`src/rtl/reset_ctrl_pkg.sv`:
```
// Shared types for the reset-source front end:
// FSM states and cause-bit layout.
package reset_ctrl_pkg;

  typedef enum logic [1:0] {
    ARMED,
    TRIGGER,
    WAIT_BUSY,
    WAIT_DONE
  } rst_state_e;

  localparam int CAUSE_BTN = 0;
  localparam int CAUSE_WDT = 1;
  localparam int CAUSE_SW  = 2;
  localparam int CAUSE_W   = 3;

  function automatic logic [CAUSE_W-1:0] cause_mask(
    input logic btn,
    input logic wdt,
    input logic sw
  );
    logic [CAUSE_W-1:0] m;
    m            = '0;
    m[CAUSE_BTN] = btn;
    m[CAUSE_WDT] = wdt;
    m[CAUSE_SW]  = sw;
    return m;
  endfunction

endpackage

```
`src/rtl/reset_debounce.sv`:
```
// Push-button synchroniser and debounce counter;
// emits a single press event per held press.
module reset_debounce #(
  parameter int DEBOUNCECYCLES = 50000
) (
  input  logic sys_clk,
  input  logic async_rst_n,
  input  logic clk_en,
  input  logic button_n,
  output logic press_evt
);

  localparam int CW = $clog2(DEBOUNCECYCLES + 1);
  localparam logic [CW-1:0] CNT_MAX = CW'(DEBOUNCECYCLES);
  localparam logic [CW-1:0] CNT_ARM = CW'(DEBOUNCECYCLES - 1);

  logic [1:0]    sync_q;
  logic [CW-1:0] cnt_q;
  logic          btn_low;

  assign btn_low = ~sync_q[1];

  always_ff @(posedge sys_clk or negedge async_rst_n) begin
    if (!async_rst_n) begin
      sync_q <= 2'b11;
      cnt_q  <= '0;
    end else if (clk_en) begin
      sync_q <= {sync_q[0], button_n};
      if (!btn_low) begin
        cnt_q <= '0;
      end else if (cnt_q != CNT_MAX) begin
        cnt_q <= cnt_q + 1'b1;
      end
    end
  end

  // Fires only on the step into saturation, so a held
  // button cannot retrigger until it is released.
  assign press_evt = btn_low && (cnt_q == CNT_ARM);

endmodule

```
`src/rtl/reset_source_ctrl.sv`:
```
// Reset-source front end: button/watchdog/software -> one trigger.
// Define RESET_CAUSE_LOG_EN for a sticky cause log that survives reset.
module reset_source_ctrl
  import reset_ctrl_pkg::*;
#(
  parameter int DEBOUNCECYCLES    = 50000,
  parameter int WDTCYCLES         = 2500000,
  parameter int BUSYTIMEOUTCYCLES = 4096
) (
  input  logic         sys_clk,
  input  logic         async_rst_n,
  input  logic         clk_en,
  input  logic         button_n,
  input  logic         wdt_en,
  input  logic         wdt_kick,
  input  logic         sw_rst_req,
  input  logic         rst_busy,
  input  logic         cause_clr,
  output logic         sync_rst_trigger,
  output logic [2:0]   rst_cause,
  output logic         lockout,
  output logic         busy_timeout
);

  localparam int WW = $clog2(WDTCYCLES + 1);
  localparam int BW = $clog2(BUSYTIMEOUTCYCLES + 1);
  localparam logic [WW-1:0] WDT_LAST  = WW'(WDTCYCLES - 1);
  localparam logic [BW-1:0] BUSY_LAST = BW'(BUSYTIMEOUTCYCLES - 1);

  rst_state_e   state_q;
  rst_state_e   state_d;
  logic         btn_evt;
  logic         wdt_evt_q;
  logic         sw_q;
  logic         sw_q2;
  logic         sw_evt;
  logic [WW-1:0] wdt_cnt_q;
  logic [BW-1:0] busy_cnt_q;
  logic [2:0]   evt_mask;
  logic [2:0]   cause_d;
  logic         req;
  logic         armed;
  logic         load;
  logic         timeout_hit;
  logic         busy_to_q;

  reset_debounce #(
    .DEBOUNCECYCLES(DEBOUNCECYCLES)
  ) u_debounce (
    .sys_clk    (sys_clk),
    .async_rst_n(async_rst_n),
    .clk_en     (clk_en),
    .button_n   (button_n),
    .press_evt  (btn_evt)
  );

  assign armed       = (state_q == ARMED);
  assign sw_evt      = sw_q & ~sw_q2;
  assign evt_mask    = cause_mask(btn_evt, wdt_evt_q, sw_evt);
  assign req         = |evt_mask;
  assign load        = armed & req;
  assign timeout_hit = (state_q == WAIT_BUSY) & ~rst_busy
                     & (busy_cnt_q == BUSY_LAST);

  // Watchdog sits at zero whenever a reset is in flight.
  always_ff @(posedge sys_clk or negedge async_rst_n) begin
    if (!async_rst_n) begin
      sw_q      <= 1'b0;
      sw_q2     <= 1'b0;
      wdt_cnt_q <= '0;
      wdt_evt_q <= 1'b0;
    end else if (clk_en) begin
      sw_q      <= sw_rst_req;
      sw_q2     <= sw_q;
      wdt_evt_q <= 1'b0;
      if (!wdt_en || wdt_kick || !armed) begin
        wdt_cnt_q <= '0;
      end else if (wdt_cnt_q == WDT_LAST) begin
        wdt_cnt_q <= '0;
        wdt_evt_q <= 1'b1;
      end else begin
        wdt_cnt_q <= wdt_cnt_q + 1'b1;
      end
    end
  end

  always_ff @(posedge sys_clk or negedge async_rst_n) begin
    if (!async_rst_n) begin
      busy_cnt_q <= '0;
      busy_to_q  <= 1'b0;
    end else if (clk_en) begin
      if ((state_q == WAIT_BUSY) && !rst_busy) begin
        busy_cnt_q <= busy_cnt_q + 1'b1;
      end else begin
        busy_cnt_q <= '0;
      end
      if (timeout_hit) begin
        busy_to_q <= 1'b1;
      end else if (cause_clr) begin
        busy_to_q <= 1'b0;
      end
    end
  end

  always_ff @(posedge sys_clk or negedge async_rst_n) begin
    if (!async_rst_n) begin
      state_q <= ARMED;
    end else if (clk_en) begin
      state_q <= state_d;
    end
  end

  always_comb begin
    state_d = state_q;
    unique case (state_q)
      ARMED:     if (req) state_d = TRIGGER;
      TRIGGER:   state_d = WAIT_BUSY;
      WAIT_BUSY: begin
        if (rst_busy) begin
          state_d = WAIT_DONE;
        end else if (timeout_hit) begin
          state_d = ARMED;
        end
      end
      WAIT_DONE: if (!rst_busy) state_d = ARMED;
      default:   state_d = ARMED;
    endcase
  end

  always_comb begin
    sync_rst_trigger = (state_q == TRIGGER);
    lockout          = !armed;
  end

`ifdef RESET_CAUSE_LOG_EN
  logic [2:0] cause_q = '0;

  always_comb begin
    cause_d = cause_q;
    unique case (1'b1)
      load:                cause_d = cause_q | evt_mask;
      (cause_clr & ~load): cause_d = '0;
      default:             cause_d = cause_q;
    endcase
  end

  // Deliberately outside async_rst_n so the cause of a reset
  // is still readable after that reset completes.
  always_ff @(posedge sys_clk) begin
    if (clk_en) begin
      cause_q <= cause_d;
    end
  end
`else
  logic [2:0] cause_q;

  always_comb begin
    cause_d = cause_q;
    unique case (1'b1)
      load:                cause_d = evt_mask;
      (cause_clr & ~load): cause_d = '0;
      default:             cause_d = cause_q;
    endcase
  end

  always_ff @(posedge sys_clk or negedge async_rst_n) begin
    if (!async_rst_n) begin
      cause_q <= '0;
    end else if (clk_en) begin
      cause_q <= cause_d;
    end
  end
`endif

  assign rst_cause    = cause_q;
  assign busy_timeout = busy_to_q;

endmodule
```
`config.mk`:
```
export PLATFORM = asap7
export DESIGN_NAME = reset_source_ctrl
export DESIGN_NICKNAME = d
export VERILOG_FILES = /design/src/rtl/reset_ctrl_pkg.sv /design/src/rtl/reset_debounce.sv /design/src/rtl/reset_source_ctrl.sv
export SDC_FILE = /design/constraint.sdc
export NUM_CORES = 1
export LEC_CHECK = 0
export BUFFER_PORTS_ARGS = -buffer_cell BUFx2_ASAP7_75t_R
export CELL_PAD_IN_SITES_DETAIL_PLACEMENT = 1
export CELL_PAD_IN_SITES_GLOBAL_PLACEMENT = 1
export CORE_MARGIN = 1
export CORE_UTILIZATION = 45
export CORNER = TC
export DETAILED_ROUTE_END_ITERATION = 8
export PLACE_DENSITY_LB_ADDON = 0.3
export RECOVER_POWER = 50
export SETUP_SLACK_MARGIN = 15.0
export SLEW_MARGIN = 25
export SYNTH_ARGS = -nofsm -noshare
export SYNTH_HDL_FRONTEND = slang
export SYNTH_SLANG_ARGS = --single-unit
```
`constraint.sdc`:
```
# times in ps, capacitances in fF
create_clock -name sys_clk -period 690 [get_ports sys_clk]
set_input_delay 69 -clock sys_clk [delete_from_list [all_inputs] [get_ports sys_clk]]
set_output_delay 69 -clock sys_clk [all_outputs]
set_load 10 [all_outputs]
```
==> results.md, run 1 <==
- The critical path startpoint category is a register.
- The floorplan step set the die width to around 12 µm.
- The register bit count reported by yosys is 62.
- For the pin with the worst max-slew slack, the measured transition is about 280 ps.
- The final instance count without filler cells is 481.
- The floorplan row count is 38.
- The synthesis-to-finish area growth is 13.44%.
- During I/O placement, the number of pins put on the boundary was 15.
- At the end of routability-driven placement, the weighted congestion stood at roughly 0.53.
- The detail-routed net length per standard cell is about 1.8 µm.
- Once the floorplan was initialized, standard cells occupied between 40 and 50% of the core.
- After detailed routing, the number of vias per cell comes to 6.721.
- The total count of max-transition violations in the final report is 0.
- The max capacitance violation total is 0.
- In this run the clock root is driven by a BUFx2_ASAP7_75t_R.
- The flow ran to the end, and the final reports show no timing, DRC or antenna violations.
- The HPWL after detailed placement is between 500 and 600 µm.
- The synthesized netlist occupies a cell area of approximately 48 µm².
- The total instance count after detailed placement is about 470.
- Leaving out fill and tap cells, the most frequent cells in the layout are 62 x DFFASRHQNx1_ASAP7_75t_R, 62 x TIEHIx1_ASAP7_75t_R, 32 x INVx1_ASAP7_75t_R.
- The first global-routing pass estimated roughly 1.4 mm of wire.
- The finished layout cell area is between 50 and 60 µm².
- IR analysis of the VDD net gives a maximum drop of about 0.0015 V.
- For this design the static power due to leakage is between 0.03 and 0.04 µW.
- The total global routing overflow is 0.
- For the worst setup path, the data required time is ~730 ps.
- In this run the post-CTS setup repair buffer count came out at 0.
- The maximum number of pins on one net before global-route repair is 63.
- Data arrives at the worst endpoint at about 430 ps.
- The number of detailed-routing iterations run before antenna repair is 3.
- Setup repair after global routing left no endpoint under its margin.
- In this run the worst path has a maximum fanout of 17.
- Of the cells placed in the final design, the portion with a size suffix greater than 1 is a little over a fifth.
- The post-CTS resize count is 0.
- After synthesis, flip-flops and latches occupy about half of the total area.
- The total of endpoints with negative setup slack in the final report is 0.
- The clock transition time at the flip-flop clock pins of the worst setup and hold paths is ~30 ps.
- For this run, the top clock speed supported by timing is around 2600 MHz.
- The vias after detailed routing is between 3,000 and 4,000.
- The cts-stage hold buffer count is 0.
- The pre-CTS setup slack is 280.6 ps.
- After the first detailed-routing iteration, the DRC count stood at 81.
- The clock tree synthesis step divided the H-tree into 3 levels.
- In this run, distinct cell masters in the synthesized netlist total 28.
- The die covers approximately 150 µm².
- Headroom to the max-slew limit came out at between 10% and 20%.
- The number of input and output port buffers inserted is 14.
- The clock arrives with between 5 and 6 ps of skew.
- After detailed placement, the total cell area comes to 53.39 µm².
- The clock passes through at most 2 buffers.
- The final critical path takes up between 50% and 60% of the cycle.
- The number of antenna diodes in the final layout is 0.
- The final setup slack of the worst path is 306.4 ps.
- A synthesized cell averages approximately 0.15 µm².
- The global router's overall resource usage is 7.204%.
- The TritonCTS buffer count is 9.
- TritonCTS built the clock tree.
- The smallest clock period supported by the final layout is computed as about 380 ps.
- The number of global-route vias before repair was around 3,100.
- For this run, the number of Yosys warnings is 1.
- At the end of the flow, the number of nets in the layout was roughly 410.
- From bottom edge to top edge, the die measures 12.36 µm.
- Clock tree synthesis found a total of 62 sinks.
- Dividing total power by cell area gives a power density of approximately 3900 nW/µm².
- The placeable core area is around 110 µm².
- The class of the tightest hold or removal check is primary input to register.
- The count of antenna-violating nets left after detailed routing is 0.
- The start-to-end type of the worst setup path is register to register.
- The final-report hold violation count is 0.
- Summed over all failing endpoints, the final setup total negative slack is 0 ps.
- The total detailed-routing wirelength is ~850 µm.
- For the worst-skew pair, the clock arrives at the later sink with an insertion delay of between 60 and 70 ps.
- STA classifies the critical path endpoint as a register.
- After filler insertion, the fill cell instance count of the layout stands at 709.
- For this run, design rule violations remaining after detail routing come to 0.
- Counting every instance in the synthesized netlist gives ~330.
## metal layers
layer	vias up	GRT usage, %	wire length [µm]
M7	-	0	0
M6	0	0	0
M5	0	2.490	18
M4	20	1.852	45
M3	108	15.00	442
M2	1873	15.92	341
M1	1232	-	-
## per-stage QoR
step	utilization, %	power [µW]	hold slack [ps]
6_report	51.74	211.6	21.60
5_1_grt	51.74	220.1	14.00
4_1_cts	51.76	213.0	19.34
3_5_place_dp	50.45	145.5	63.48
3_3_place_gp	50.45	144.6	62.98
2_1_floorplan	-	136.5	42.33
## cell usage after synthesis, drive strengths merged
cell | number | area share (%)
AOI211 | 2 | 0.73
BUF | 13 | 2.0
OAI22 | 3 | 0.91
XOR2 | 9 | 3.0
AO32 | 3 | 0.73
OAI21 | 20 | 4.8
INV | 32 | 2.9
OA21 | 17 | 3.6
AO21 | 19 | 3.4
AND2 | 18 | 3.4
TIEHI | 1 | 0.091
AOI21 | 7 | 1.7
NOR2 | 13 | 2.4
AND4 | 8 | 1.7
OR5 | 8 | 1.9
OR2 | 9 | 1.6
OA211 | 2 | 0.48
AND3 | 19 | 3.4
DFFASRHQN | 62 | 49
OA22 | 1 | 0.30
OR3 | 22 | 4.0
XNOR2 | 2 | 0.69
NAND2 | 18 | 3.3
NOR3 | 1 | 0.33
OR4 | 14 | 3.0
AND5 | 4 | 0.97
## worst paths after layout
kind / start / endpoint / slack, ps / depth (start not counted)
setup reg to reg: u_debounce.sync_q[1] / u_debounce.cnt_q[10] / 306 / 5
max in group asynchronous: async_rst_n / u_debounce.sync_q[1] / 503 / 2
min in group asynchronous: async_rst_n / busy_cnt_q[5] / 78 / 2
hold / removal: button_n / u_debounce.sync_q[0] / 22 / 2
hold reg to reg: u_debounce.cnt_q[4] / u_debounce.cnt_q[4] / 62 / 1
setup / recovery: u_debounce.sync_q[1] / u_debounce.cnt_q[10] / 306 / 5
## cells by family (layout without fill, tap and decap cells)
family | Yosys count | count (layout) | share of synthesized area [%]
simple gates | 134 | 134 | 25.95
compound gates | 74 | 74 | 16.71
flops | 62 | 62 | 48.70
buf+inv | 45 | 62 | 4.864
xor+xnor | 11 | 11 | 3.686
other cells | 1 | 62 | 0.09063
## power by group
| part | switching (µW) | internal [µW] | total [µW] | leakage [µW] |
|---|---|---|---|---|
| Sequential | 13.5 | 77.5 | 91.0 | 0.00911 |
| Clock | 35.9 | 32.7 | 68.6 | 0.00160 |
| Combinational | 31.9 | 20.0 | 52.0 | 0.0246 |
## worst max-delay path, cell delays in order (launching register included)
cell                     delay, ps
DFFASRHQNx1_ASAP7_75t_R        117
AND4x1_ASAP7_75t_R              46
AND5x1_ASAP7_75t_R              45
AO21x1_ASAP7_75t_R              85
NOR2x1_ASAP7_75t_R              45
OAI21x1_ASAP7_75t_R             18
## sequential cells by signal, indices dropped and copies added, names as in the netlist
register and count:
rst_cause 3, wdt_evt_q 1, wdt_cnt_q 22, u_debounce.cnt_q 16, state_q 2, sw_q 1
sw_q2 1, busy_timeout 1, busy_cnt_q 13, u_debounce.sync_q 2
## cell type report
type                    instances  area (µm²)  area share (%)
repair buffers                 16       1.166           2.130
multi-input cells             219       22.37           40.85
tie cells                      62       2.712           4.953
inverters                      32       1.400           2.557
flip-flops and latches         62       23.50           42.93
well taps                      76       2.216           4.048
clock buffers                  14       1.385           2.530
(Power assumes the default switching activity.)
==> run 2, diff against run 1 <==
--- a/config.mk
+++ b/config.mk
@@ -5,6 +5,7 @@
 export SDC_FILE = /design/constraint.sdc
 export NUM_CORES = 1
 export LEC_CHECK = 0
+export ABC_AREA = 1
 export BUFFER_PORTS_ARGS = -buffer_cell BUFx2_ASAP7_75t_R
 export CELL_PAD_IN_SITES_DETAIL_PLACEMENT = 1
 export CELL_PAD_IN_SITES_GLOBAL_PLACEMENT = 1
==> constraint.sdc (replaced) <==
# times in ps, capacitances in fF
create_clock -name sys_clk -period 360 [get_ports sys_clk]
set_input_delay 36 -clock sys_clk [delete_from_list [all_inputs] [get_ports sys_clk]]
set_output_delay 36 -clock sys_clk [all_outputs]
set_load 10 [all_outputs]
==> run 2 against run 1 <==
Net effect: sequential power up 78%; combinational power rose to 2.5 times the previous value; hold slack worse by 16 ps; via count rose by 15%; worst setup slack got worse by 260 ps; cell area increased by 19%; largest power group unchanged.
==> results.md, run 2 <==
- The register bit count reported by yosys is 62 (unchanged).
- The clock sink count came to 62 (unchanged).
- The number of global-route vias before repair came to 3,672 (+17%).
- The number of input and output port buffers inserted is 14 (unchanged).
- By count the netlist is led by 69 x NOR2x1_ASAP7_75t_R, 62 x DFFASRHQNx1_ASAP7_75t_R, 62 x INVx1_ASAP7_75t_R.
- The post-CTS resize count is 0 (unchanged).
- The total of endpoints with negative setup slack in the final report is 0 (unchanged).
- The tree is rooted in a BUFx4_ASAP7_75t_R.
- The fraction of the yosys area taken by sequential cells is 40.73% (-8.0 points).
- The via count normalized by instance count is 6.190 (-7.9%).
- The instance count of the mapped netlist came to 429 (+31%).
- The static leakage was 0.04249 µW (+20%).
- The reg-to-reg setup timing slack was 47 ps (-259 ps).
- The detail-routed net length per standard cell came to 1.677 µm (-4.8%).
- The largest total area in the synthesized netlist belongs to DFFASRHQNx1_ASAP7_75t_R.
- The final setup slack of the worst path is 46.92 ps (-259.5 ps).
- The worst voltage drop across the vdd grid is 0.003380 V (+120%).
- The dominant synthesized flop cell is DFFASRHQNx1_ASAP7_75t_R.
- The number of remaining DRC errors was 0 (unchanged).
- The area occupied by registers came to 23.50 µm² (unchanged).
- The HPWL after detailed placement is 762.4 µm (+28%).
- The number of distinct library cells after synthesis was 36 (+29%).
- The mean cell area of the mapped netlist is 0.1345 µm² (-8.9%).
- The final-report hold violation count is 0 (unchanged).
- The run finished with clean final reports.
- The peak clock frequency supported by timing came to 3194 MHz (+23%).
- The die outline height was 13.32 µm (+7.8%).
- The transition time at the pin with the least slew margin was 278.3 ps (-6.430 ps).
- The clock latency of the later-clocked register in the worst-skew pair is 61 ps (about the same).
- The floorplan die area is 177.5 µm² (+16%).
- The number of detailed-routing iterations run before antenna repair is 3 (unchanged).
- The post-layout utilization of the core is 52.25% (+0.51 points).
- The share of the clock period used by the worst path was 86.97% (+31 points).
- The clock transition time at the flip-flop clock pins of the worst setup and hold paths is 20 ps (-10 ps).
- The flip-flop count of the largest register, all copies and words added came to 22 (unchanged).
- The power per unit of standard cell area is 6867 nW/µm² (+78%).
- The total detailed-routing wirelength was 1.008 mm (+19%).
- The effective utilization at floorplan came to 46.19% (+0.59 points).
- The maximum number of pins on one net before global-route repair was 63 (unchanged).
- The final-stage net count is 525 (+28%).
- The multi-input combinational cell area is 29.98 µm² (+34%).
- The worst relative slew slack is 13.04% (+2.0 points).
- The placer congestion estimate is 0.5184 (-1.3%).
- Setup repair after global routing left no endpoint under its margin.
- The number of inserted diodes is 0 (unchanged).
- The worst hold slack was 5.834 ps (-15.77 ps).
- The most frequent cell after synthesis is NOR2x1_ASAP7_75t_R.
- The fraction of post-synthesis cell area in the top cell type by area is 40.73% (-8.0 points).
- The largest register by flop count is wdt_cnt_q.
- The number of warnings reported in the yosys synthesis log is 1 (unchanged).
- The start-to-end type of the worst setup path is register to register.
- The synthesis-to-finish area growth is 13.11%.
- The global router's overall resource usage was 7.527% (+0.32 points).
- The top cell types in the final layout, fill and taps aside, are 69 x NOR2x1_ASAP7_75t_R, 62 x INVx1_ASAP7_75t_R, 62 x DFFASRHQNx1_ASAP7_75t_R, 62 x TIEHIx1_ASAP7_75t_R, 46 x NAND2x1_ASAP7_75t_R.
- The placeable core area is 124.9 µm² (+18%).
- The overall die width is 13.32 µm (+7.8%).
- The number of top-level design ports was 15 (unchanged).
- The number of filler instances in the final layout came to 879 (+24%).
- The accumulated negative setup slack is 0 ps (unchanged).
- The floorplan row count came to 41 (+7.9%).
- The worst setup path is captured at a register.
- The number of DRC markers after the initial detailed-route iteration came to 51 (-37%).
- The H-tree depth reported by CTS is 3 (unchanged).
- The TritonCTS buffer count was 9 (unchanged).
- TritonCTS built the clock tree.
- The first-pass GRT wire length is 1.740 mm (+22%).
- The data arrival time of the worst path is 359 ps (-66 ps).
- The largest registers in the layout are wdt_cnt_q: 22 flops, u_debounce.cnt_q: 16 flops, busy_cnt_q: 13 flops.
- The critical path startpoint category is a register.
- The summed instance area of the synthesized netlist is 57.71 µm² (+20%).
- The vias after detailed routing is 3,720 (+15%).
- The minimum clock period after layout is 313.1 ps (-70.53 ps).
- The top fanout value on the critical path was 11 (-6).
- The most common cell after layout, fill and taps aside is NOR2x1_ASAP7_75t_R.
- The deepest clock path buffer count is 2 (unchanged).
- The number of buffers inserted to repair setup after CTS is 0 (unchanged).
- The total global routing overflow is 0 (unchanged).
- The final worst clock skew is 3.409 ps (-2.221 ps).
- The cts-stage hold buffer count is 3 (+3).
- The max capacitance violation total is 0 (unchanged).
- The fraction of final layout cells with drive strength greater than 1 is 17.53% (-3.9 points).
- The data required time of the critical path is 406 ps (-325 ps).
- The count of antenna-violating nets left after detailed routing is 0 (unchanged).
- The fraction of registers with async set/reset is 100.0% (unchanged).
- The pre-CTS setup slack is 47.00 ps (-233.6 ps).
- The total count of max-transition violations in the final report is 0 (unchanged).
- Sorting the synthesized cells by area gives the leading types as DFFASRHQNx1_ASAP7_75t_R 41%, NOR2x1_ASAP7_75t_R 10%, NAND2x1_ASAP7_75t_R 7.0%.
- The path class of the tightest hold or removal check is primary input to register.
[run 2: cell count changes after synthesis, moves of 7 or more]
cell / change
AOI21x1_ASAP7_75t_R: +13
BUFx2_ASAP7_75t_R: -9
INVx1_ASAP7_75t_R: +30
NAND2x1_ASAP7_75t_R: +28
NAND3x1_ASAP7_75t_R: +14
NOR2x1_ASAP7_75t_R: +56
NOR3x1_ASAP7_75t_R: +11
OR2x2_ASAP7_75t_R: -8
OR3x1_ASAP7_75t_R: -10
OR4x1_ASAP7_75t_R: -12
OR5x1_ASAP7_75t_R: -7
[run 2: where the power goes]
part           internal [µW]  leakage [µW]  total (µW)  switching, µW
clock                   86.7       0.00217         156           69.1
combinational           41.0        0.0313         130           89.2
sequential               145       0.00903         162           16.8
total                    273        0.0425         448            175
[run 2: cell type report]
type,instances,area share (%)
multi-input cells,288,45.92
well taps,82,3.663
repair buffers,24,2.814
tie cells,62,4.155
inverters,69,4.802
clock buffers,14,2.636
flip-flops and latches,62,36.01
[run 2: through the flow]
stage,power [µW],area (µm²),cells
finish,448.2,65.27,601
global route,466.3,65.27,601
global placement,294.4,63.41,584
CTS,452.3,65.35,601
floorplan,275.3,60.38,490
detailed placement,296.5,63.41,584
[run 2: layer usage]
metal / global-route usage (%) / up-vias / wire length (µm)
M4: 1.477 / 25 / 45
M7: 0 / - / 0
M2: 16.71 / 2099 / 398
M1: - / 1477 / -
M5: 2.365 / 2 / 22
M3: 16.14 / 117 / 542
M6: 0 / 0 / 0
[run 2: kinds of logic after synthesis]
| group | share of synthesized area [%] |
|---|---|
| and+or+nand+nor | 34.79 |
| other | 0.07580 |
| buffers and inverters | 7.251 |
| AOI/OAI and AO/OA | 15.46 |
| DFF | 40.73 |
| xor gates and xnor gates | 1.693 |
[run 2: path summary, 6_finish.rpt]
path                                       from              endpoint  cells past startpoint
max                        u_debounce.cnt_q[11]   u_debounce.cnt_q[9]                      9
min                                   cause_clr          busy_timeout                      3
max reg2reg                u_debounce.cnt_q[11]   u_debounce.cnt_q[9]                      9
min reg2reg                      busy_cnt_q[12]        busy_cnt_q[12]                      1
max in group asynchronous           async_rst_n  u_debounce.sync_q[1]                      3
min in group asynchronous           async_rst_n  u_debounce.cnt_q[14]                      3
[run 2: worst max-delay path: stages (launching register included)]
cell,delay [ps]
DFFASRHQNx1_ASAP7_75t_R,83
AND2x4_ASAP7_75t_R,28
NAND2x2_ASAP7_75t_R,9
INVx1_ASAP7_75t_R,11
NAND2x1_ASAP7_75t_R,15
OAI21x1_ASAP7_75t_R,41
BUFx3_ASAP7_75t_R,48
NOR2x2_ASAP7_75t_R,23
AO21x1_ASAP7_75t_R,28
NOR2x1_ASAP7_75t_R,11
